## src/rtl/uart_echo_top.sv

```systemverilog
// uart_echo_top: 8N1 UART receiver that shows each good byte on the LEDs and echoes it back
module uart_echo_top #(
  parameter int         CLK_HZ       = 125_000_000,
  parameter int         BAUD         = 115_200,
  parameter int         CLKS_PER_BIT = CLK_HZ / BAUD,
  parameter logic [7:0] LED_IDLE     = 8'hF0
) (
  input  logic       clk,
  input  logic       reset,
  input  logic       uart_rxd,
  output logic       uart_txd,
  output logic [7:0] led,
  input  logic       sw_1
);
  localparam int CW = $clog2(CLKS_PER_BIT + 1);
  localparam logic [CW-1:0] LAST = CW'(CLKS_PER_BIT - 1);
  localparam logic [CW-1:0] MID  = CW'(CLKS_PER_BIT / 2 - 1);
  typedef enum logic [1:0] {IDLE, START, DATA, STOP} state_t;
  state_t rx_st_q, rx_st_d, tx_st_q, tx_st_d;
  logic meta_q, sync_q;
  logic [CW-1:0] rx_cnt_q, rx_cnt_d, tx_cnt_q, tx_cnt_d;
  logic [2:0] rx_bit_q, rx_bit_d, tx_bit_q, tx_bit_d;
  logic [7:0] rx_sh_q, rx_sh_d, tx_sh_q, tx_sh_d, led_q, led_d;
  logic txd_q, txd_d, rx_valid;
  logic unused;
  assign unused = sw_1;
  assign led = led_q;
  assign uart_txd = txd_q;
  // receiver: find the start edge, confirm it mid-bit, then sample each bit at its centre
  always_comb begin
    rx_st_d = rx_st_q;
    rx_cnt_d = rx_cnt_q + 1'b1;
    rx_bit_d = rx_bit_q;
    rx_sh_d = rx_sh_q;
    rx_valid = 1'b0;
    case (rx_st_q)
      IDLE: begin
        rx_cnt_d = '0;
        rx_st_d = sync_q ? IDLE : START;
      end
      START: if (rx_cnt_q == MID) begin
        rx_cnt_d = '0;
        rx_bit_d = '0;
        rx_st_d = sync_q ? IDLE : DATA;
      end
      DATA: if (rx_cnt_q == LAST) begin
        rx_cnt_d = '0;
        rx_sh_d = {sync_q, rx_sh_q[7:1]};
        rx_bit_d = rx_bit_q + 3'd1;
        rx_st_d = (rx_bit_q == 3'd7) ? STOP : DATA;
      end
      default: if (rx_cnt_q == LAST) begin
        rx_cnt_d = '0;
        rx_valid = sync_q;
        rx_st_d = IDLE;
      end
    endcase
  end
  // transmitter: takes a byte only when idle; txd is registered one cycle behind the state
  always_comb begin
    tx_st_d = tx_st_q;
    tx_cnt_d = tx_cnt_q + 1'b1;
    tx_bit_d = tx_bit_q;
    tx_sh_d = tx_sh_q;
    txd_d = (tx_st_q == START) ? 1'b0 : (tx_st_q == DATA) ? tx_sh_q[0] : 1'b1;
    led_d = rx_valid ? rx_sh_q : led_q;
    case (tx_st_q)
      IDLE: begin
        tx_cnt_d = '0;
        tx_sh_d = rx_valid ? rx_sh_q : tx_sh_q;
        tx_st_d = rx_valid ? START : IDLE;
      end
      START: if (tx_cnt_q == LAST) begin
        tx_cnt_d = '0;
        tx_bit_d = '0;
        tx_st_d = DATA;
      end
      DATA: if (tx_cnt_q == LAST) begin
        tx_cnt_d = '0;
        tx_sh_d = {1'b0, tx_sh_q[7:1]};
        tx_bit_d = tx_bit_q + 3'd1;
        tx_st_d = (tx_bit_q == 3'd7) ? STOP : DATA;
      end
      default: if (tx_cnt_q == LAST) begin
        tx_cnt_d = '0;
        tx_st_d = IDLE;
      end
    endcase
  end
  // state registers; reset drops any frame in flight and forces the line idle
  always_ff @(posedge clk or negedge reset) begin
    if (!reset) begin
      meta_q <= 1'b1;
      sync_q <= 1'b1;
      rx_st_q <= IDLE;
      rx_cnt_q <= '0;
      rx_bit_q <= '0;
      rx_sh_q <= '0;
      tx_st_q <= IDLE;
      tx_cnt_q <= '0;
      tx_bit_q <= '0;
      tx_sh_q <= '0;
      txd_q <= 1'b1;
      led_q <= LED_IDLE;
    end else begin
      meta_q <= uart_rxd;
      sync_q <= meta_q;
      rx_st_q <= rx_st_d;
      rx_cnt_q <= rx_cnt_d;
      rx_bit_q <= rx_bit_d;
      rx_sh_q <= rx_sh_d;
      tx_st_q <= tx_st_d;
      tx_cnt_q <= tx_cnt_d;
      tx_bit_q <= tx_bit_d;
      tx_sh_q <= tx_sh_d;
      txd_q <= txd_d;
      led_q <= led_d;
    end
  end
endmodule

```

## config.mk

```make
export PLATFORM = asap7
export DESIGN_NAME = uart_echo_top
export DESIGN_NICKNAME = d
export VERILOG_FILES = /design/src/rtl/uart_echo_top.sv
export SDC_FILE = /design/constraint.sdc
export NUM_CORES = 1
export LEC_CHECK = 0
export BUFFER_PORTS_ARGS = -buffer_cell BUFx2_ASAP7_75t_R
export CORE_UTILIZATION = 40
export CORNER = TC
export DETAILED_ROUTE_END_ITERATION = 7
export GPL_TIMING_DRIVEN = 0
export SYNTH_ARGS = -nofsm -noshare
export SYNTH_HDL_FRONTEND = slang
export SYNTH_SLANG_ARGS = --single-unit
export TNS_END_PERCENT = 30
```

## constraint.sdc

```tcl
# times in ps, capacitances in fF
create_clock -name clk -period 380 [get_ports clk]
set_input_delay 95 -clock clk [delete_from_list [all_inputs] [get_ports clk]]
set_output_delay 95 -clock clk [all_outputs]
set_load 2 [all_outputs]
```

==> reports/results.md, run 1 <==
| Parameter | Reported |
| --- | --- |
| Number of iterations in the first detailed-routing pass | 3 |
| Number of antenna repair diodes | 0 |
| Fraction of layout cells with a size suffix above 1 | 26.7% |
| Maxcap violations | 0 |
| Combinational family with the most area after synthesis | simple AND/OR/NAND/NOR gates |
| Worst min-delay path class | in2reg |
| DRT antenna net count | 0 |
| Die X-Extent | 12.4 um |
| Number of hold buffers added after CTS | 0 |
| Worst slew pin tran | 272 ps |
| Result of the run | finished, final reports clean |
| Starting Density | 41.0% |
| Launching instance or port of the critical path | rx_cnt_q[7]$_DFF_PN0_ |
| Depth of the CTS H-tree | 3 |
| Post-route clock skew | 5.46 ps |
| Row Count | 38 |
| Area added between synthesis and finish | 16.4% |
| Hold_ws | 32.1 ps |
| Fmax achieved | 3090 MHz |
| Count of final hold-check violations | 0 |
| Startpoint of the lowest-slack register-to-register path | rx_cnt_q[7]$_DFF_PN0_ |
| Sink Count | 59 |
| Category of the worst setup path launch point | register |
| Max Slew Vio Count | 0 |
| Arr. time, crit path | 369 ps |
| Via count | 2,689 |
| Overflow left after global routing | 0 |
| RSZ-0062 raised after global routing | no |
| Global placer's final weighted congestion | 0.509 |
| Total wire length | 676 um |
| Area share of xor/xnor cells in the synthesized design | 3.37% |
| CTS clock-pin slew for the worst setup and hold paths | 30 ps |
| Overall power consumption | 0.246 mW |
| Part of the Yosys area used for sequential elements | 51.3% |
| Tmin final | 324 ps |
| Maximum vdd drop | 1.78 mV |
| Die area | 155 sq um |
| Synth Cell Area | 43.6 sq um |
| Area of the core | 106 sq um |
| Initial DRC Count | 102 |
| Worst rel slew slack | 15.0% |
| Clock network power share | 54.3% |
| Compound-Gate Fraction of Synth Area | 14.2% |
| Type of the worst setup path | reg2reg |
| Total Routing Usage GR | 5.83% |
| Crit Reg-Reg Endpoint | led[7]$_DFFE_PN1P_ |
| Count of boundary I/O pins | 13 |
| Vias in the first global route | 2,535 |
| Maximum number of pins on one net before global-route repair | 60 |
| Library cell used as clock root buffer | BUFx2 |
| Worst-case clock buffer depth | 2 |
| Worst setup slack for register-to-register paths | 56 ps |
| Final core utilization | 47.7% |
| Switching power summed over all nets | 0.0714 mW |
| Later-pin clock latency in the skew report | 61 ps |
| Lkg Pwr | 38.4 nW |
| Crit path capture type | register |
| Internal power | 0.174 mW |
| Overall die height | 12.4 um |
| FF-to-FF path depth | 8 |
| Simple logic cell fraction of the synthesized area | 24.1% |
| Vias/cell | 6.02 |
| Setup Buffers After CTS | 0 |
| Crit path capture | led[7]$_DFFE_PN1P_ |
| Power Density | 4840 nW/um^2 |
| Switching Fraction | 29.1% |
| Cell count after synthesis | 287 |
| Number of distinct standard cells referenced by the synthesized netlist | 33 |
| Total of cells resized after clock tree synthesis | 0 |
| Total clock buffers created by CTS | 9 |
| Number of endpoints failing setup at the final stage | 0 |
| Critical path required time | 425 ps |
| Highest net fanout along the worst path | 10 |
| Global-route wire length before repair | 1150 um |
| Remaining DRCs | 0 |
| Total Neg Setup Slack | 0 ps |
| Post-synthesis adder-cell area fraction | 0% |
| Layout net count | 371 |
| Port Buffer Count | 11 |
| Flop and latch count out of synthesis | 59 |
| Syn avg cell area | 0.152 sq um |
| Finished Layout Cells | 447 |
| Sequential share of power | 42.2% |
| Start point of the worst min-delay path | uart_rxd |
| Post-detailed-route wirelength per cell | 1.51 um |
| Logic gate share of total power | 3.4% |
| Fin crit share | 85.2% |
| Yosys warning total | 1 |
| TritonCTS clock tree | built |
| Number of cells on the worst hold path | 1 |
| Number of cells after detailed placement | 432 |
| Detailed Place HPWL | 472 um |
-- cell type report --
class	instances	area (sq um)
tap	76	2.22
multi-input combinational	174	18.2
inverter	43	1.88
clock buffer	15	1.59
timing repair buffer	11	0.802
buffer	10	1.18
tie	59	2.58
sequential	59	22.4
fill	568	55.6
-- state kept, by name (all words and copies together), names as in the netlist --
name / count
led: 8
tx_bit_q: 3
rx_st_q: 2
uart_txd: 1
tx_sh_q: 8
tx_st_q: 2
meta_q: 1
tx_cnt_q: 11
rx_bit_q: 3
sync_q: 1
rx_sh_q: 8
rx_cnt_q: 11
-- power by group through the flow --
stage / combinational, mW / clock (mW) / sequential, mW
finish: 0.00842 / 0.134 / 0.104
global route: 0.00929 / 0.142 / 0.104
floorplan: 0.00435 / 0 / 0.107
detailed placement: 0.00841 / 0 / 0.107
CTS: 0.00841 / 0.136 / 0.104
global placement: 0.00839 / 0 / 0.107
-- cell usage after synthesis --
master	instances	area (sq um)
OAI21x1	8	0.933
AOI221x1	1	0.204
AND3x1	21	1.84
OR4x2	1	0.117
OR5x1	4	0.467
INVx1	43	1.88
BUFx12f	1	0.262
DFFASRHQNx1	59	22.4
NOR2x1	5	0.437
OR2x2	6	0.525
AO221x1	8	1.17
BUFx2	3	0.219
OA211x2	1	0.117
AO32x1	1	0.117
AO211x2	1	0.233
OA21x2	24	2.45
NAND2x1	28	2.45
BUFx6f	3	0.437
XOR2x2	5	0.802
AND5x2	1	0.292
AOI211x1	1	0.175
AND5x1	4	0.467
OAI22x1	1	0.146
AND2x2	22	1.92
BUFx3	3	0.262
AO21x1	6	0.525
NOR3x1	2	0.321
XNOR2x1	2	0.350
OR3x1	11	0.962
XNOR2x2	2	0.321
AOI21x1	1	0.117
TIEHIx1	1	0.0437
OR4x1	7	0.714
-- per-layer routing --
| metal | GRT usage (%) | vias up | wire length (um) |
|---|---|---|---|
| M1 | - | 1060 | - |
| M2 | 13.0 | 1546 | 281 |
| M3 | 11.6 | 68 | 339 |
| M4 | 1.37 | 15 | 36 |
| M5 | 2.69 | 0 | 18 |
| M6 | 0 | 0 | 0 |
| M7 | 0 | - | 0 |
-- stage by stage --
step | instance area [sq um] | worst slack, ps
6_report | 50.8 | 56.3
5_1_grt | 50.8 | 47.4
3_5_place_dp | 49.2 | 63.7
4_1_cts | 50.8 | 57.0
2_1_floorplan | 46.2 | 77.6
3_3_place_gp | 49.2 | 63.0
-- cell usage in the layout (no fill, tap or decap), types with 8 or more instances in the layout --
cell         instances
DFFASRHQNx1         59
BUFx2               25
AND3x1              21
INVx1               43
AND2x2              22
OAI21x1              8
AO221x1              8
OR3x1               11
TIEHIx1             59
OA21x2              24
NAND2x1             28
-- worst max-delay path, stage by stage (launching register included) --
cell and delay, ps:
DFFASRHQNx1 83, NAND2x1 15, OR5x1 51, BUFx6f 24, OR5x1 50, BUFx6f 25
BUFx12f 22, NAND2x1 10, OA21x2 23
-- how the worst min path moves through the flow --
stage / endpoint / slack (ps)
6_report: meta_q$_DFF_PN1_ / 32
2_1_floorplan: sync_q$_DFF_PN1_ / 47
5_1_grt: meta_q$_DFF_PN1_ / 25
3_5_place_dp: sync_q$_DFF_PN1_ / 48
4_1_cts: meta_q$_DFF_PN1_ / 28
3_3_place_gp: sync_q$_DFF_PN1_ / 47
-- cells by family (layout without fill, tap and decap cells) --
| logic type | count (synthesis) | count (layout) |
|---|---|---|
| buf+inv | 53 | 79 |
| xor+xnor | 9 | 9 |
| other cells | 1 | 59 |
| flops | 59 | 59 |
| compound gates | 53 | 53 |
| simple gates | 112 | 112 |
No activity file was read; power rests on OpenSTA's default activity.
==> inputs of run 2 (changes only) <==
--- a/config.mk
+++ b/config.mk
@@ -10,7 +10,8 @@
 export CORNER = TC
 export DETAILED_ROUTE_END_ITERATION = 7
 export GPL_TIMING_DRIVEN = 0
+export PLACE_DENSITY = 0.69
 export SYNTH_ARGS = -nofsm -noshare
 export SYNTH_HDL_FRONTEND = slang
 export SYNTH_SLANG_ARGS = --single-unit
-export TNS_END_PERCENT = 30
+export TNS_END_PERCENT = 10
==> reports/results.md, run 2 (same netlist as run 1, synthesis figures left out) <==
| Parameter | Reported | vs previous |
| --- | --- | --- |
| Result of the run | finished, final reports clean | unchanged |
| Detailed Place HPWL | 465 um | was 472 um |
| Tmin final | 325 ps | was 324 ps |
| Number of iterations in the first detailed-routing pass | 4 | was 3 |
| Global-route wire length before repair | 1140 um | was 1150 um |
| Setup Buffers After CTS | 0 | unchanged |
| Fmax achieved | 3080 MHz | was 3090 MHz |
| Number of fillers in the final layout | 542 | was 568 |
| Library cell used as clock root buffer | BUFx2 | unchanged |
| TritonCTS clock tree | built | unchanged |
| Worst min-delay path class | in2reg | unchanged |
| Dominant delay contributor by cell family on the critical path | simple AND/OR/NAND/NOR gates | unchanged |
| Critical path required time | 426 ps | was 425 ps |
| DRT antenna net count | 0 | unchanged |
| Worst-case clock buffer depth | 2 | unchanged |
| Worst Path Buf+Inv | 3 | unchanged |
| Total Routing Usage GR | 5.73% | was 5.83% |
| Total Neg Setup Slack | 0 ps | unchanged |
| Overflow left after global routing | 0 | unchanged |
| Layout net count | 371 | unchanged |
| Number of hold buffers added after CTS | 0 | unchanged |
| Number of cells after detailed placement | 432 | unchanged |
| Maxcap violations | 0 | unchanged |
| Category of the worst setup path launch point | register | unchanged |
| Total wire length | 666 um | was 676 um |
| Maximum vdd drop | 1.81 mV | was 1.78 mV |
| RSZ-0062 raised after global routing | no | unchanged |
| Die area | 155 sq um | unchanged |
| Vias/cell | 6.15 | was 6.02 |
| Arr. time, crit path | 371 ps | was 369 ps |
| Final core utilization | 47.8% | was 47.7% |
| Depth of the CTS H-tree | 3 | unchanged |
| Crit path capture type | register | unchanged |
| Total of cells resized after clock tree synthesis | 0 | unchanged |
| Maximum number of pins on one net before global-route repair | 60 | unchanged |
| Max Slew Vio Count | 0 | unchanged |
| Peak per-stage delay on the critical path | 84 ps | was 83 ps |
| Critical path depth in cells | 8 | unchanged |
| Routed wire length on M4 | 38 um | was 36 um |
| Row Count | 38 | unchanged |
| Total M3 wirelength after detailed routing | 341 um | was 339 um |
| Area taken by flip-flops and latches | 22.4 sq um | unchanged |
| Post-detailed-route wirelength per cell | 1.49 um | was 1.51 um |
| Registers with the highest flip-flop counts | rx_cnt_q (11), tx_cnt_q (11) | unchanged |
| Finished Layout Cells | 448 | was 447 |
| Count of boundary I/O pins | 13 | unchanged |
| Post-route clock skew | 6.43 ps | was 5.46 ps |
| Vias in the first global route | 2,524 | was 2,535 |
| Via count | 2,757 | was 2,689 |
| Worst slew pin tran | 278 ps | was 272 ps |
| Initial DRC Count | 56 | was 102 |
| Overall die height | 12.4 um | unchanged |
| CTS clock-pin slew for the worst setup and hold paths | 30 ps | about the same |
| Later-pin clock latency in the skew report | 63 ps | was 61 ps |
| Area added between synthesis and finish | 16.6% | was 16.4% |
| FF-to-FF path depth | 8 | unchanged |
| Port Buffer Count | 11 | unchanged |
| Sink Count | 59 | unchanged |
| Power Density | 4920 nW/um^2 | was 4840 nW/um^2 |
| Max stage delay cell, worst path | DFFASRHQNx1 | unchanged |
| Worst path cell trace | NAND2x1, OR5x1, BUFx6f, OR5x1, BUFx6f, BUFx12f, NAND2x1, OA21x2 | unchanged |
| Count of final hold-check violations | 0 | unchanged |
| Most frequent cells in the layout | DFFASRHQNx1 (59), TIEHIx1 (59), INVx1 (43), NAND2x1 (28) | was DFFASRHQNx1 (59), TIEHIx1 (59), INVx1 (43), NAND2x1 (28), BUFx2 (25) |
| Fraction of layout cells with a size suffix above 1 | 26.9% | was 26.7% |
| Worst rel slew slack | 13.1% | was 15.0% |
| Remaining DRCs | 0 | unchanged |
| Fin crit share | 85.5% | was 85.2% |
| Area of the core | 106 sq um | unchanged |
| Highest net fanout along the worst path | 10 | unchanged |
| Number of cells on the worst hold path | 1 | unchanged |
| Die X-Extent | 12.4 um | unchanged |
| Type of the worst setup path | reg2reg | unchanged |
| Number of antenna repair diodes | 0 | unchanged |
| Total clock buffers created by CTS | 9 | unchanged |
| Multi-input gate area | 18.2 sq um | unchanged |
| Lkg Pwr | 38.5 nW | was 38.4 nW |
| Global placer's final weighted congestion | 0.547 | was 0.509 |
| Starting Density | 41.0% | unchanged |
| Wire length the detailed router placed on M2 | 267 um | was 281 um |
| Number of endpoints failing setup at the final stage | 0 | unchanged |
run 2: worst register-to-register path: cells and delay by family (launching register included):
kind | cells | stage delay, ps
buffers and inverters | 3 | 73
AOI/OAI and AO/OA | 1 | 23
and+or+nand+nor | 4 | 129
DFF | 1 | 84
run 2: through the flow:
step                      hold slack, ps  setup slack, ps  total power [mW]  area (sq um)
after global routing                21.1             45.9             0.260          50.9
after floorplan                     46.6             77.6             0.112          46.2
after detailed placement            47.4             62.0             0.116          49.2
after global placement              47.0             64.8             0.116          49.2
final                               29.6             55.0             0.250          50.9
after CTS                           26.3             55.4             0.252          50.9
run 2: layout make-up:
type | instances | area share, %
Sequential cell | 59 | 44.0
Timing Repair Buffer | 11 | 1.58
Multi-Input combinational cell | 174 | 35.7
Tie cell | 59 | 5.07
Tap cell | 76 | 4.36
Buffer | 10 | 2.32
Clock inverter | 2 | 0.315
Clock buffer | 14 | 2.98
Inverter | 43 | 3.70
run 2: final timing paths:
path	slack, ps	to	startpoint
setup / recovery	55	led[7]$_DFFE_PN1P_	rx_cnt_q[7]$_DFF_PN0_
min in group asynchronous	84	tx_cnt_q[10]$_DFF_PN0_	reset
hold / removal	30	meta_q$_DFF_PN1_	uart_rxd
max in group asynchronous	179	led[4]$_DFFE_PN1P_	reset
hold reg to reg	45	sync_q$_DFF_PN1_	meta_q$_DFF_PN1_
setup reg to reg	55	led[7]$_DFFE_PN1P_	rx_cnt_q[7]$_DFF_PN0_
run 2: where the power goes:
part	switching, mW	total [mW]	leakage (nW)	internal, mW
Sequential	0.000185	0.104	8.62	0.104
Combinational	0.00799	0.00843	27.9	0.000415
Clock	0.0679	0.138	2.02	0.0700
Total	0.0760	0.250	38.5	0.174
run 2: routing by layer:
| layer | up-vias | share of wire, % | global-route usage (%) |
|---|---|---|---|
| M1 | 1062 | - | - |
| M2 | 1578 | 40 | 12.7 |
| M3 | 100 | 51 | 11.3 |
| M4 | 17 | 5.7 | 1.63 |
| M5 | 0 | 2.7 | 2.61 |
| M6 | 0 | 0 | 0 |
| M7 | - | 0 | 0 |
==> inputs of run 3 (changes only) <==
--- a/config.mk
+++ b/config.mk
@@ -10,7 +10,8 @@
 export CORNER = TC
 export DETAILED_ROUTE_END_ITERATION = 7
 export GPL_TIMING_DRIVEN = 0
-export PLACE_DENSITY = 0.69
+export PLACE_DENSITY = 0.65
+export SKIP_CTS_REPAIR_TIMING = 1
 export SYNTH_ARGS = -nofsm -noshare
 export SYNTH_HDL_FRONTEND = slang
 export SYNTH_SLANG_ARGS = --single-unit
==> reports/results.md, run 3 (same netlist as run 1, synthesis figures left out) <==
| Parameter | Reported | vs previous |
| --- | --- | --- |
| Result of the run | finished, final reports clean | unchanged |
| Total clock buffers created by CTS | 9 | unchanged |
| Post-detailed-route wirelength per cell | 1.46 um | was 1.49 um |
| Fraction of layout cells with a size suffix above 1 | 26.7% | was 26.9% |
| Worst min-delay path class | in2reg | unchanged |
| Row Count | 38 | unchanged |
| Finished Layout Cells | 447 | was 448 |
| Worst rel slew slack | 15.3% | was 13.1% |
| DP Worst Slack | 61.7 ps | was 62.0 ps |
| Arr. time, crit path | 373 ps | was 371 ps |
| Depth of the CTS H-tree | 3 | unchanged |
| Count of boundary I/O pins | 13 | unchanged |
| Switching Fraction | 30.4% | about the same |
| Worst setup slack for register-to-register paths | 52 ps | was 55 ps |
| Hold_ws | 29.3 ps | was 29.6 ps |
| Vias in the first global route | 2,522 | was 2,524 |
| Lkg Pwr | 38.5 nW | about the same |
| Total Neg Setup Slack | 0 ps | unchanged |
| Power Density | 4850 nW/um^2 | was 4920 nW/um^2 |
| Detailed Place HPWL | 461 um | was 465 um |
| Logic gate share of total power | 3.4% | about the same |
| Total wire length | 653 um | was 666 um |
| Die area | 155 sq um | unchanged |
| Global placer's final weighted congestion | 0.541 | was 0.547 |
| Area of the core | 106 sq um | unchanged |
| Number of endpoints failing setup at the final stage | 0 | unchanged |
| Sink Count | 59 | unchanged |
| Tmin final | 328 ps | was 325 ps |
| Worst-case clock buffer depth | 2 | unchanged |
| FF-to-FF path depth | 8 | unchanged |
| Library cell used as clock root buffer | BUFx2 | unchanged |
| Max Slew Vio Count | 0 | unchanged |
| Overall die height | 12.4 um | unchanged |
| WHS Endpoint | meta_q$_DFF_PN1_ | unchanged |
| Starting Density | 41.0% | unchanged |
| Clock network power share | 54.5% | was 55.1% |
| Type of the worst setup path | reg2reg | unchanged |
| Worst path cell trace | NAND2x1, OR5x1, BUFx6f, OR5x1, BUFx6f, BUFx12f, NAND2x1, OA21x2 | unchanged |
| Final core utilization | 47.8% | about the same |
| RSZ-0062 raised after global routing | no | unchanged |
| Category of the worst setup path launch point | register | unchanged |
| Crit path capture type | register | unchanged |
| Internal power | 0.172 mW | was 0.174 mW |
| Later-pin clock latency in the skew report | 61 ps | was 63 ps |
| Initial DRC Count | 70 | was 56 |
| Highest net fanout along the worst path | 10 | unchanged |
| Sequential share of power | 42.1% | was 41.5% |
| Worst path setup slack after routing | 51.9 ps | was 55.0 ps |
| Worst slew pin tran | 271 ps | was 278 ps |
| Count of final hold-check violations | 0 | unchanged |
| Die X-Extent | 12.4 um | unchanged |
| Start point of the worst min-delay path | uart_rxd | unchanged |
| Post-route clock skew | 5.67 ps | was 6.43 ps |
| Global-route wire length before repair | 1130 um | was 1140 um |
| Critical path required time | 425 ps | was 426 ps |
| Via count | 2,673 | was 2,757 |
| Fmax achieved | 3050 MHz | was 3080 MHz |
| Max stage delay cell, worst path | DFFASRHQNx1 | unchanged |
| Number of antenna repair diodes | 0 | unchanged |
| Maxcap violations | 0 | unchanged |
| Switching power summed over all nets | 0.0749 mW | was 0.0760 mW |
| Layout net count | 371 | unchanged |
| Vias/cell | 5.98 | was 6.15 |
| Maximum number of pins on one net before global-route repair | 60 | unchanged |
| DRT antenna net count | 0 | unchanged |
| Port Buffer Count | 11 | unchanged |
| Registers with the highest flip-flop counts | rx_cnt_q (11), tx_cnt_q (11) | unchanged |
| CTS clock-pin slew for the worst setup and hold paths | 32 ps | was 30 ps |
| Crit Reg-Reg Endpoint | led[7]$_DFFE_PN1P_ | unchanged |
| Remaining DRCs | 0 | unchanged |
| Maximum vdd drop | 2.30 mV | was 1.81 mV |
| Peak per-stage delay on the critical path | 85 ps | was 84 ps |
| Area added between synthesis and finish | 16.4% | was 16.6% |
| Number of cells on the worst hold path | 1 | unchanged |
| TritonCTS clock tree | built | unchanged |
| Fin crit share | 86.3% | was 85.5% |
| Startpoint of the lowest-slack register-to-register path | rx_cnt_q[7]$_DFF_PN0_ | unchanged |
| Overflow left after global routing | 0 | unchanged |
| Number of iterations in the first detailed-routing pass | 3 | was 4 |
| Number of fillers in the final layout | 559 | was 542 |
| Total Routing Usage GR | 5.66% | was 5.73% |
| Most frequent cells in the layout | DFFASRHQNx1 (59), TIEHIx1 (59), INVx1 (43), NAND2x1 (28), OA21x2 (24) | was DFFASRHQNx1 (59), TIEHIx1 (59), INVx1 (43), NAND2x1 (28) |
| Number of cells after detailed placement | 432 | unchanged |
## run 3: cell types whose count changed in the layout (fill, tap and decap cells not counted)
cell   change
BUFx2      -1
INVx3      -1
INVx4      +1
## run 3: worst max-delay path by stage
stage | endpoint | startpoint | cells after the start | slack, ps
after floorplan | led[7]$_DFFE_PN1P_ | rx_cnt_q[7]$_DFF_PN0_ | 8 | 78
after global placement | led[7]$_DFFE_PN1P_ | rx_cnt_q[7]$_DFF_PN0_ | 8 | 64
after detailed placement | led[7]$_DFFE_PN1P_ | rx_cnt_q[7]$_DFF_PN0_ | 8 | 62
after CTS | led[7]$_DFFE_PN1P_ | rx_cnt_q[7]$_DFF_PN0_ | 8 | 53
after global routing | led[7]$_DFFE_PN1P_ | rx_cnt_q[7]$_DFF_PN0_ | 8 | 42
final | led[7]$_DFFE_PN1P_ | rx_cnt_q[7]$_DFF_PN0_ | 8 | 52
## run 3: area by class of cell
| class | count | area (sq um) | share of cell area [%] |
|---|---|---|---|
| tie cells | 59 | 2.58 | 5.08 |
| inverters | 43 | 1.88 | 3.70 |
| well taps | 76 | 2.22 | 4.36 |
| multi-input cells | 174 | 18.2 | 35.8 |
| clock buffers | 13 | 1.44 | 2.84 |
| clock inverters | 2 | 0.175 | 0.344 |
| flip-flops and latches | 59 | 22.4 | 44.0 |
| repair buffers | 11 | 0.802 | 1.58 |
| plain buffers | 10 | 1.18 | 2.32 |
## run 3: metal layers
metal / wire, um / up-vias / GRT usage (%)
M1: - / 1062 / -
M2: 265 / 1482 / 13.1
M3: 321 / 117 / 11.0
M4: 48 / 12 / 1.37
M5: 17 / 0 / 2.40
M6: 0 / 0 / 0
M7: 0 / - / 0
## run 3: power groups by stage
stage / sequential (mW) / clock [mW] / combinational [mW]
6_report: 0.104 / 0.134 / 0.00842
5_1_grt: 0.104 / 0.144 / 0.00942
4_1_cts: 0.104 / 0.137 / 0.00837
3_5_place_dp: 0.107 / 0 / 0.00837
3_3_place_gp: 0.107 / 0 / 0.00835
2_1_floorplan: 0.107 / 0 / 0.00435
## run 3: critical path: cells and delay by family (launching register included)
kind | cells | cell delay [ps]
flip-flops | 1 | 85
buffers and inverters | 3 | 71
AND/OR/NAND/NOR | 4 | 127
AO/OA/AOI/OAI | 1 | 23
## run 3: per-stage QoR
step	cell area, sq um	power, mW
floorplan	46.2	0.112
global placement	49.2	0.116
detailed placement	49.2	0.116
CTS	50.8	0.249
global route	50.8	0.257
finish	50.8	0.247
